## src/rtl/mem_stage.sv

```systemverilog
// Memory-access stage: feeds mem_wb and runs a request/acknowledge data-bus transaction for
// loads and stores, with big-endian lane selection, load extension and timeout abort.
module mem_stage #(
  parameter int unsigned TIMEOUT = 255
) (
  input  logic        clk,
  input  logic        rst,
  input  logic        wreg_i,
  input  logic [31:0] wdata_i,
  input  logic [4:0]  wd_i,
  input  logic        whilo_i,
  input  logic [31:0] hi_i,
  input  logic [31:0] lo_i,
  input  logic [3:0]  mem_op_i,
  input  logic [31:0] mem_addr_i,
  input  logic [31:0] reg2_i,
  output logic        mem_wreg,
  output logic [31:0] mem_wdata,
  output logic [4:0]  mem_wd,
  output logic        mem_whilo,
  output logic [31:0] mem_hi,
  output logic [31:0] mem_lo,
  output logic        stallreq,
  output logic        align_err,
  output logic        bus_err,
  output logic        dbus_req,
  output logic        dbus_we,
  output logic [31:0] dbus_addr,
  output logic [3:0]  dbus_sel,
  output logic [31:0] dbus_wdata,
  input  logic [31:0] dbus_rdata,
  input  logic        dbus_ack
);

  localparam logic [3:0] OpLb  = 4'b0001;
  localparam logic [3:0] OpLbu = 4'b0010;
  localparam logic [3:0] OpLh  = 4'b0011;
  localparam logic [3:0] OpLhu = 4'b0100;
  localparam logic [3:0] OpLw  = 4'b0101;
  localparam logic [3:0] OpSb  = 4'b1001;
  localparam logic [3:0] OpSh  = 4'b1010;
  localparam logic [3:0] OpSw  = 4'b1011;

  // The IDLE request cycle counts as one, and the counter reads 0 in the first WAIT cycle,
  // so the abort lands in request cycle TIMEOUT.
  localparam logic [7:0] AbortCnt = 8'(TIMEOUT - 2);

  typedef enum logic [1:0] {SzByte, SzHalf, SzWord} size_e;
  typedef enum logic {StIdle, StWait} state_e;

  function automatic logic op_is_load(input logic [3:0] op);
    return op inside {OpLb, OpLbu, OpLh, OpLhu, OpLw};
  endfunction

  function automatic logic op_is_store(input logic [3:0] op);
    return op inside {OpSb, OpSh, OpSw};
  endfunction

  function automatic size_e op_size(input logic [3:0] op);
    case (op)
      OpLb, OpLbu, OpSb: return SzByte;
      OpLh, OpLhu, OpSh: return SzHalf;
      default:           return SzWord;
    endcase
  endfunction

  function automatic logic [3:0] lane_sel(input size_e size, input logic [1:0] lo);
    case (size)
      SzByte:  return 4'b1000 >> lo;
      SzHalf:  return lo[1] ? 4'b0011 : 4'b1100;
      default: return 4'b1111;
    endcase
  endfunction

  function automatic logic [31:0] store_data(input size_e size, input logic [31:0] d);
    case (size)
      SzByte:  return {4{d[7:0]}};
      SzHalf:  return {2{d[15:0]}};
      default: return d;
    endcase
  endfunction

  function automatic logic is_misaligned(input size_e size, input logic [1:0] lo);
    case (size)
      SzByte:  return 1'b0;
      SzHalf:  return lo[0];
      default: return lo != 2'b00;
    endcase
  endfunction

  function automatic logic [31:0] load_data(input logic [3:0] op, input logic [1:0] lo,
                                            input logic [31:0] rdata);
    logic [7:0]  b;
    logic [15:0] h;
    case (lo)
      2'd0:    b = rdata[31:24];
      2'd1:    b = rdata[23:16];
      2'd2:    b = rdata[15:8];
      default: b = rdata[7:0];
    endcase
    h = lo[1] ? rdata[15:0] : rdata[31:16];
    case (op)
      OpLb:    return {{24{b[7]}}, b};
      OpLbu:   return {24'b0, b};
      OpLh:    return {{16{h[15]}}, h};
      OpLhu:   return {16'b0, h};
      default: return rdata;
    endcase
  endfunction

  // Decode of the live EX/MEM inputs
  logic       live_load;
  logic       live_mem;
  logic       live_misaligned;
  size_e      live_size;
  logic [1:0] live_lo;

  assign live_lo         = mem_addr_i[1:0];
  assign live_load       = op_is_load(mem_op_i);
  assign live_mem        = live_load | op_is_store(mem_op_i);
  assign live_size       = op_size(mem_op_i);
  assign live_misaligned = is_misaligned(live_size, live_lo);

  state_e      state_q, state_d;
  logic [7:0]  cnt_q, cnt_d;
  logic        latch_en;
  logic [29:0] addr_q;
  logic [3:0]  sel_q;
  logic        we_q;
  logic [31:0] wdata_q;
  logic [3:0]  op_q;
  logic [1:0]  lo_q;

  always_ff @(posedge clk or posedge rst) begin
    if (rst) begin
      state_q <= StIdle;
      cnt_q   <= 8'd0;
      addr_q  <= 30'd0;
      sel_q   <= 4'd0;
      we_q    <= 1'b0;
      wdata_q <= 32'd0;
      op_q    <= 4'd0;
      lo_q    <= 2'd0;
    end else begin
      state_q <= state_d;
      cnt_q   <= cnt_d;
      if (latch_en) begin
        addr_q  <= mem_addr_i[31:2];
        sel_q   <= lane_sel(live_size, live_lo);
        we_q    <= ~live_load;
        wdata_q <= store_data(live_size, reg2_i);
        op_q    <= mem_op_i;
        lo_q    <= live_lo;
      end
    end
  end

  always_comb begin
    state_d    = state_q;
    cnt_d      = cnt_q;
    latch_en   = 1'b0;
    mem_wreg   = wreg_i;
    mem_wdata  = wdata_i;
    mem_wd     = wd_i;
    mem_whilo  = whilo_i;
    mem_hi     = hi_i;
    mem_lo     = lo_i;
    stallreq   = 1'b0;
    align_err  = 1'b0;
    bus_err    = 1'b0;
    dbus_req   = 1'b0;
    dbus_we    = 1'b0;
    dbus_addr  = 32'd0;
    dbus_sel   = 4'd0;
    dbus_wdata = 32'd0;

    unique case (state_q)
      StIdle: begin
        if (live_mem && live_misaligned) begin
          align_err = 1'b1;
          mem_wreg  = 1'b0;
          mem_whilo = 1'b0;
        end else if (live_mem) begin
          dbus_req   = 1'b1;
          dbus_we    = ~live_load;
          dbus_addr  = {mem_addr_i[31:2], 2'b00};
          dbus_sel   = lane_sel(live_size, live_lo);
          dbus_wdata = store_data(live_size, reg2_i);
          if (dbus_ack) begin
            if (live_load) mem_wdata = load_data(mem_op_i, live_lo, dbus_rdata);
          end else begin
            stallreq  = 1'b1;
            mem_wreg  = 1'b0;
            mem_whilo = 1'b0;
            state_d   = StWait;
            cnt_d     = 8'd0;
            latch_en  = 1'b1;
          end
        end
      end
      StWait: begin
        dbus_req   = 1'b1;
        dbus_we    = we_q;
        dbus_addr  = {addr_q, 2'b00};
        dbus_sel   = sel_q;
        dbus_wdata = wdata_q;
        if (dbus_ack) begin
          if (!we_q) mem_wdata = load_data(op_q, lo_q, dbus_rdata);
          state_d = StIdle;
        end else if (cnt_q == AbortCnt) begin
          bus_err   = 1'b1;
          mem_wreg  = 1'b0;
          mem_whilo = 1'b0;
          state_d   = StIdle;
        end else begin
          stallreq  = 1'b1;
          mem_wreg  = 1'b0;
          mem_whilo = 1'b0;
          cnt_d     = cnt_q + 8'd1;
        end
      end
      default: state_d = StIdle;
    endcase

    // Reset silences every output immediately, even mid-transaction
    if (rst) begin
      mem_wreg   = 1'b0;
      mem_wdata  = 32'd0;
      mem_wd     = 5'd0;
      mem_whilo  = 1'b0;
      mem_hi     = 32'd0;
      mem_lo     = 32'd0;
      stallreq   = 1'b0;
      align_err  = 1'b0;
      bus_err    = 1'b0;
      dbus_req   = 1'b0;
      dbus_we    = 1'b0;
      dbus_addr  = 32'd0;
      dbus_sel   = 4'd0;
      dbus_wdata = 32'd0;
    end
  end

endmodule

```

## config.mk

```make
export PLATFORM = ihp-sg13g2
export DESIGN_NAME = mem_stage
export DESIGN_NICKNAME = d
export VERILOG_FILES = /design/src/rtl/mem_stage.sv
export SDC_FILE = /design/constraint.sdc
export NUM_CORES = 1
export LEC_CHECK = 0
export ABC_AREA = 1
export BUFFER_PORTS_ARGS = -buffer_cell sg13g2_buf_2
export CELL_PAD_IN_SITES_DETAIL_PLACEMENT = 1
export CELL_PAD_IN_SITES_GLOBAL_PLACEMENT = 2
export CORE_ASPECT_RATIO = 0.9
export CORE_MARGIN = 20
export CORE_UTILIZATION = 29
export CTS_BUF_LIST = sg13g2_buf_4 sg13g2_buf_8
export CTS_CLUSTER_SIZE = 7
export DETAILED_ROUTE_END_ITERATION = 10
export PLACE_DENSITY_LB_ADDON = 0.1
export SETUP_SLACK_MARGIN = 0.5
export SLEW_MARGIN = 10
export SYNTH_ARGS = -nofsm -noshare
export SYNTH_HDL_FRONTEND = slang
export SYNTH_SLANG_ARGS = --single-unit
```

## constraint.sdc

```tcl
create_clock -name clk -period 4.1 [get_ports clk]
set_input_delay 0.205 -clock clk [delete_from_list [all_inputs] [get_ports clk]]
set_output_delay 0.205 -clock clk [all_outputs]
set_load 0.01 [all_outputs]
```

==> flow_metrics.tcl, run 1 <==
set metrics [dict create \
    finalHoldViolCount 0 \
    crit_end "dbus_addr[24]" \
    synthXorXnorAreaFrac_pct 0.1098 \
    violations "max-fanout violations" \
    firstDrtPassIters 4 \
    p_per_area_nw_per_um2 160.1 \
    yosysTopAreaCell "dfrbpq_1" \
    maxCapViolations 0 \
    ant_nets 0 \
    wire_per_inst_um 29.90 \
    rsz0062_at_grt "no" \
    yosysWarnings 1 \
    cts_sinks 82 \
    synthCells 1228 \
    worst-path-max-fanout 8 \
    worstSetupPathType "in2out" \
    first_global_vias 9663 \
    antenna_found_initial 0 \
    yosysSeqAreaShare_pct 30.39 \
    synth_comb_area_leader "simple AND/OR/NAND/NOR gates" \
    hp-class "in2reg" \
    clock_latency_ns 0.23 \
    rr_worst_depth 8 \
    tightest_slew_ns 0.4092 \
    grtUsageTotal_pct 9.882 \
    rows 52 \
    htree_levels 4 \
    fmax_ghz 0.4440 \
    hpwl_um 44020 \
    die-area_um2 64290 \
    placed_cells 1643 \
    start_util_pct 29.94 \
    status "complete, but fails checks" \
    cts-root-buf "buf_8" \
    fp.dieH_um 242.6 \
    dr.first_iter.drc_count 402 \
    drc 0 \
    post_layout_nonfiller_instances 1674 \
    area_delta_synth_final_pct 30.52 \
    synthMostInstantiatedCell "nand2_1" \
    ctsHoldBuffers 0 \
    cts_resized 0 \
    cts-buffers-inserted 17 \
    drv_slew 0 \
    period_share_pct 54.93 \
    ir_drop_mv 1.604 \
    setup_tns_ns 0 \
    taps 0 \
    synth_mux_area_share_pct 0 \
    cp-startpoint "mem_op_i[1]" \
    fin_crit_ns 2.252 \
    reg2reg_to "addr_q[9]" \
    die_w_um 265.1 \
    synth-simple-area-share_pct 31.53 \
    cp.arrival_ns 2.05 \
    boundaryPins 382 \
    cts_setup_buffers 0 \
    r2r_slack_ns 2.59 \
    fin_nets 1868 \
    cp-start-kind "input pin" \
    p_leak_nw 1587 \
    io_buffers 379 \
    synthTopCellsByCount "nand2_1, o21ai_1, inv_1" \
    wl_um 50050 \
    ys_ff_latch 82 \
    cts_tree "built" \
    crit_path_end_kind "primary output" \
    clk_path_buf_depth 2 \
    synth_top_area_share_pct 30.39 \
    grt_max_degree 17 \
    core_um2 44160 \
    syn_area_um2 13220 \
    ys_types 29 \
    drv_fanout 1 \
    place_congestion 0.5809 \
    netlist_top_cells_area "dfrbpq_1, nand2_1, o21ai_1, a21oi_1, inv_1" \
    vias 9034 \
    cp.required_ns 3.89 \
    slew_headroom_pct 83.68 \
    reg2reg_from "state_q" \
    antenna_cells 0 \
    clkTransAtPathRegs_ns 0.03 \
    ys.flop_type "dfrbpq_1" \
    viasPerCell 5.397 \
    setup_violations 0 \
    synth-compound-area-share_pct 24.81 \
    fin_skew_ns 0.01066 \
    synth_area_per_cell_um2 10.77 \
    global_route.overflow_total 0 \
    drive_above_1_share_pct 24.49 \
    grt_pass1_wl_um 72210 \
]
## state kept, by name, indices dropped and copies added, names as in the netlist
name / flops
sel_q: 4
cnt_q: 8
addr_q: 30
op_q: 4
wdata_q: 32
we_q: 1
state_q: 1
lo_q: 2
## final cells by class
type	count	area (µm²)
Fill cell	3557	26900
Clock inverter	14	76.20
Tie cell	2	14.52
Sequential cell	82	4017
Inverter	175	974.3
Multi-Input combinational cell	885	7463
Clock buffer	17	401.0
Timing Repair Buffer	499	4309
## critical path, cell delays in order
cell and delay (ns):
buf_2 0.08, inv_2 0.04, nand2_1 0.10, inv_1 0.07
nand2_1 0.05, nand2_1 0.07, inv_2 0.06, nand3_1 0.13
and3_1 0.26, buf_1 0.21, buf_1 0.19, buf_1 0.14
buf_1 0.17, nand2_1 0.08, o21ai_1 0.06, buf_2 0.11
## per-layer routing
metal   global-route usage [%]  wire [µm]
Metal5                       0          0
Metal4                 0.05405        556
Metal3                   15.84      22390
Metal2                   24.53      27100
## metrics by stage
| stage | instance area [µm²] | total power, mW | hold WS (ns) | worst slack (ns) | utilization, % |
|---|---|---|---|---|---|
| 2_1_floorplan | 13230 | 1.888 | 0.2616 | 1.825 | - |
| 6_report | 17250 | 2.762 | 0.1539 | 1.848 | 39.08 |
| 3_5_place_dp | 16780 | 2.239 | 0.2823 | 1.823 | 38.00 |
| 3_3_place_gp | 16780 | 2.228 | 0.2749 | 1.945 | 38.00 |
| 5_1_grt | 17250 | 2.932 | 0.1136 | 1.597 | 39.08 |
| 4_1_cts | 17250 | 2.789 | 0.1235 | 1.815 | 39.08 |
## cells by family (layout without fill, tap and decap cells)
logic type             count (synthesis)  in the layout
other                                  1              2
flip-flops                            82             82
buffers and inverters                260            705
AND/OR/NAND/NOR                      527            527
AO/OA/AOI/OAI                        357            357
XOR/XNOR                               1              1
## how the worst min path moves through the flow
stage / cells past startpoint / to / startpoint / slack [ns]
after floorplan: 2 / cnt_q[3] / cnt_q[3] / 0.26
after global placement: 2 / cnt_q[3] / cnt_q[3] / 0.27
after detailed placement: 2 / wdata_q[8] / wdata_q[8] / 0.28
after CTS: 3 / addr_q[13] / mem_addr_i[15] / 0.12
after global routing: 3 / addr_q[8] / mem_addr_i[10] / 0.11
final: 3 / addr_q[13] / mem_addr_i[15] / 0.15
## cell usage in the layout, fill, tap and decap left out, types with 9 or more instances in the layout
master and n:
buf_2 379, nand2_1 239, inv_1 185, o21ai_1 181, a21oi_1 160, nor2_1 123, buf_1 120, nor2b_1 84
dfrbpq_1 82, nand2b_1 32, nand3_1 29, buf_8 17, a22oi_1 9
## power by group
part / total, mW / internal (mW) / switching (mW)
sequential: 1.40 / 1.35 / 0.0559
combinational: 0.815 / 0.315 / 0.501
clock: 0.542 / 0.312 / 0.229
Power figures use the tool's default switching activity.
==> run 2: changes to the inputs <==
--- a/config.mk
+++ b/config.mk
@@ -5,13 +5,13 @@
 export SDC_FILE = /design/constraint.sdc
 export NUM_CORES = 1
 export LEC_CHECK = 0
-export ABC_AREA = 1
+export ABC_AREA = 0
 export BUFFER_PORTS_ARGS = -buffer_cell sg13g2_buf_2
 export CELL_PAD_IN_SITES_DETAIL_PLACEMENT = 1
 export CELL_PAD_IN_SITES_GLOBAL_PLACEMENT = 2
 export CORE_ASPECT_RATIO = 0.9
 export CORE_MARGIN = 20
-export CORE_UTILIZATION = 29
+export CORE_UTILIZATION = 26
 export CTS_BUF_LIST = sg13g2_buf_4 sg13g2_buf_8
 export CTS_CLUSTER_SIZE = 7
 export DETAILED_ROUTE_END_ITERATION = 10
==> constraint.sdc (replaced) <==
create_clock -name clk -period 2 [get_ports clk]
set_input_delay 0.1 -clock clk [delete_from_list [all_inputs] [get_ports clk]]
set_output_delay 0.1 -clock clk [all_outputs]
set_load 0.01 [all_outputs]
==> run 2 against run 1 <==
  * The flow still finishes with violations (max-fanout violations)
  * Global-route usage is 0.95 points lower
  * Largest power group unchanged
  * Final cell count shrank 13%
  * Via count decreased by 5.7%
  * Sequential power grew 110%
  * Core utilization shrank 3.3 points
  * Combinational power rose to 2.5 times the previous value
  * Clock power is 100% higher
  * Non-clock buffer count is 76 higher
  * Critical path type is now reg2out
==> flow_metrics.tcl, run 2 <==
set metrics [dict create \
    firstDrtPassIters 4 \
    core_um2 50400 \
    ant_nets 0 \
    post_layout_nonfiller_instances 1463 \
    yosysWarnings 1 \
    slowest_stage "dfrbpq_2" \
    yosysSeqAreaShare_pct 30.20 \
    viasPerCell 5.821 \
    antenna_found_initial 0 \
    place_congestion 0.5831 \
    fin_crit_ns 1.576 \
    rows 56 \
    max_stage_delay_ns 0.23 \
    first_global_vias 9207 \
    reg2reg_from "state_q" \
    ys_ff_latch 82 \
    crit_end "mem_wdata[0]" \
    fp.dieH_um 254.6 \
    fin_skew_ns 0.004813 \
    die-area_um2 70890 \
    fin_nets 1657 \
    slew_headroom_pct 89.19 \
    mostFrequentLayoutCell "buf_2" \
    synthCells 966 \
    taps 0 \
    worstSetupPathType "reg2out" \
    ys.flop_type "dfrbpq_1" \
    dr.first_iter.drc_count 389 \
    worst-path-max-fanout 5 \
    p_per_area_nw_per_um2 338.5 \
    cpLargestDelayFamily "buffers and inverters" \
    cts-root-buf "buf_8" \
    grt_max_degree 17 \
    period_share_pct 78.81 \
    r2r_slack_ns 0.76 \
    path_depth 9 \
    violations "max-fanout violations" \
    global_route.overflow_total 0 \
    worstHoldPathCells 2 \
    rr_worst_depth 8 \
    boundaryPins 382 \
    drv_fanout 1 \
    rsz0062_at_grt "yes" \
    maxCapViolations 0 \
    synth_area_per_cell_um2 13.77 \
    holdWs_ns 0.06752 \
    reg2reg_to "wdata_q[7]" \
    vias 8516 \
    start_util_pct 26.40 \
    hpwl_um 41410 \
    setup_violations 0 \
    grtUsageTotal_pct 8.937 \
    wl_um 50130 \
    clock_latency_ns 0.23 \
    wire_per_inst_um 34.26 \
    ir_drop_mv 3.233 \
    cts_sinks 82 \
    p_leak_nw 1998 \
    cp_cell_sequence "buf_8, xor2_1, nand2b_1, a221oi_1, buf_2, nand2b_1, a21o_1, o21ai_1, buf_2" \
    grt_pass1_wl_um 71780 \
    clkTransAtPathRegs_ns 0.03 \
    hp-class "in2reg" \
    netlist_top_cells_area "dfrbpq_1, mux2_1, o21ai_1, nor2b_1, a22oi_1" \
    crit_path_end_kind "primary output" \
    synthMostInstantiatedCell "o21ai_1" \
    placed_cells 1367 \
    largestRegisters "wdata_q x32, addr_q x30, cnt_q x8" \
    largest_reg_flops 32 \
    layout_common_cells "buf_2, o21ai_1, buf_1" \
    finalHoldViolCount 0 \
    cts-buffers-inserted 17 \
    ctsHoldBuffers 0 \
    cts_tree "built" \
    synth_top_area_share_pct 30.20 \
    tightest_slew_ns 0.2711 \
    die_w_um 278.5 \
    htree_levels 4 \
    drc 0 \
    top_register "wdata_q" \
    cp.arrival_ns 1.48 \
    status "complete, but fails checks" \
    io_buffers 379 \
    yosysTopAreaCell "dfrbpq_1" \
    antenna_cells 0 \
    setup_tns_ns 0 \
    clk_path_buf_depth 2 \
    cp-start-kind "flip-flop" \
    drv_slew 0 \
    syn_area_um2 13300 \
    cp-startpoint "op_q[0]" \
    ys_types 37 \
    drive_above_1_share_pct 35.75 \
    cp_num_buf_inv 3 \
    fmax_ghz 0.6345 \
    area_delta_synth_final_pct 35.66 \
    cp.required_ns 1.90 \
    synthTopCellsByCount "o21ai_1, nor2b_1, dfrbpq_1" \
]
==> run 2: cell types whose count changed after synthesis, sizes merged, moves of 14 or more <==
cell,before,now
nand2,244,77
mux2,0,78
buf,85,110
a21o,7,32
nand3,29,48
a221oi,0,35
or2,0,14
nor2,126,29
a21oi,160,41
inv,175,63
and2,0,19
o21ai,181,116
a22oi,9,56
==> run 2: area by class of cell <==
| type | count | area, µm² |
|---|---|---|
| clock inverter | 14 | 76.20 |
| fill | 3823 | 32350 |
| clock buffer | 17 | 401.0 |
| timing repair buffer | 575 | 5527 |
| sequential | 82 | 4026 |
| multi-input combinational | 710 | 7653 |
| tie | 2 | 14.52 |
| inverter | 63 | 352.0 |
==> run 2: repair_timing <==
action	in CTS	in global routing
setup buffers	38	27
pin swaps	36	40
cloned	0	0
gates resized for setup	72	35
endpoints found under the setup margin	99	105
==> run 2: worst min-delay path by stage <==
stage / endpoint / from / slack, ns
after global routing: addr_q[18] / mem_addr_i[20] / 0.04
after detailed placement: wdata_q[30] / wdata_q[30] / 0.28
final: addr_q[1] / mem_addr_i[3] / 0.07
after global placement: wdata_q[28] / wdata_q[28] / 0.27
after CTS: addr_q[29] / mem_addr_i[31] / 0.04
after floorplan: wdata_q[2] / reg2_i[2] / 0.23
==> run 2: layer usage <==
| layer | global-route usage, % | vias up | routed length, µm |
|---|---|---|---|
| Metal5 | 0 | - | 0 |
| Metal4 | 0.01814 | 0 | 622 |
| Metal3 | 15.06 | 88 | 23310 |
| Metal2 | 21.25 | 4027 | 26200 |
| Metal1 | - | 4401 | - |
==> run 2: kinds of logic (layout without fill, tap and decap cells) <==
kind of cell	Yosys count	in the layout	synth area share (%)
flops	82	82	30.20
xor+xnor	6	6	0.6547
other cells	1	2	0.05456
simple gates	345	345	23.16
buf+inv	173	669	12.74
compound gates	280	280	22.27
mux	79	79	10.92
==> run 2: report_power, final <==
group	internal (mW)	switching [mW]
registers	2.78	0.182
logic	1.03	1.01
clock network	0.640	0.470
==> run 2: metrics by stage <==
step,area [µm²],util [%],setup slack (ns),power [mW]
floorplan,13310,-,0.5300,4.070
global placement,16510,32.77,0.2718,4.774
detailed placement,16510,32.77,0.2226,4.778
CTS,17630,34.98,0.4680,6.071
global route,18050,35.82,0.3147,6.455
finish,18050,35.82,0.4239,6.110
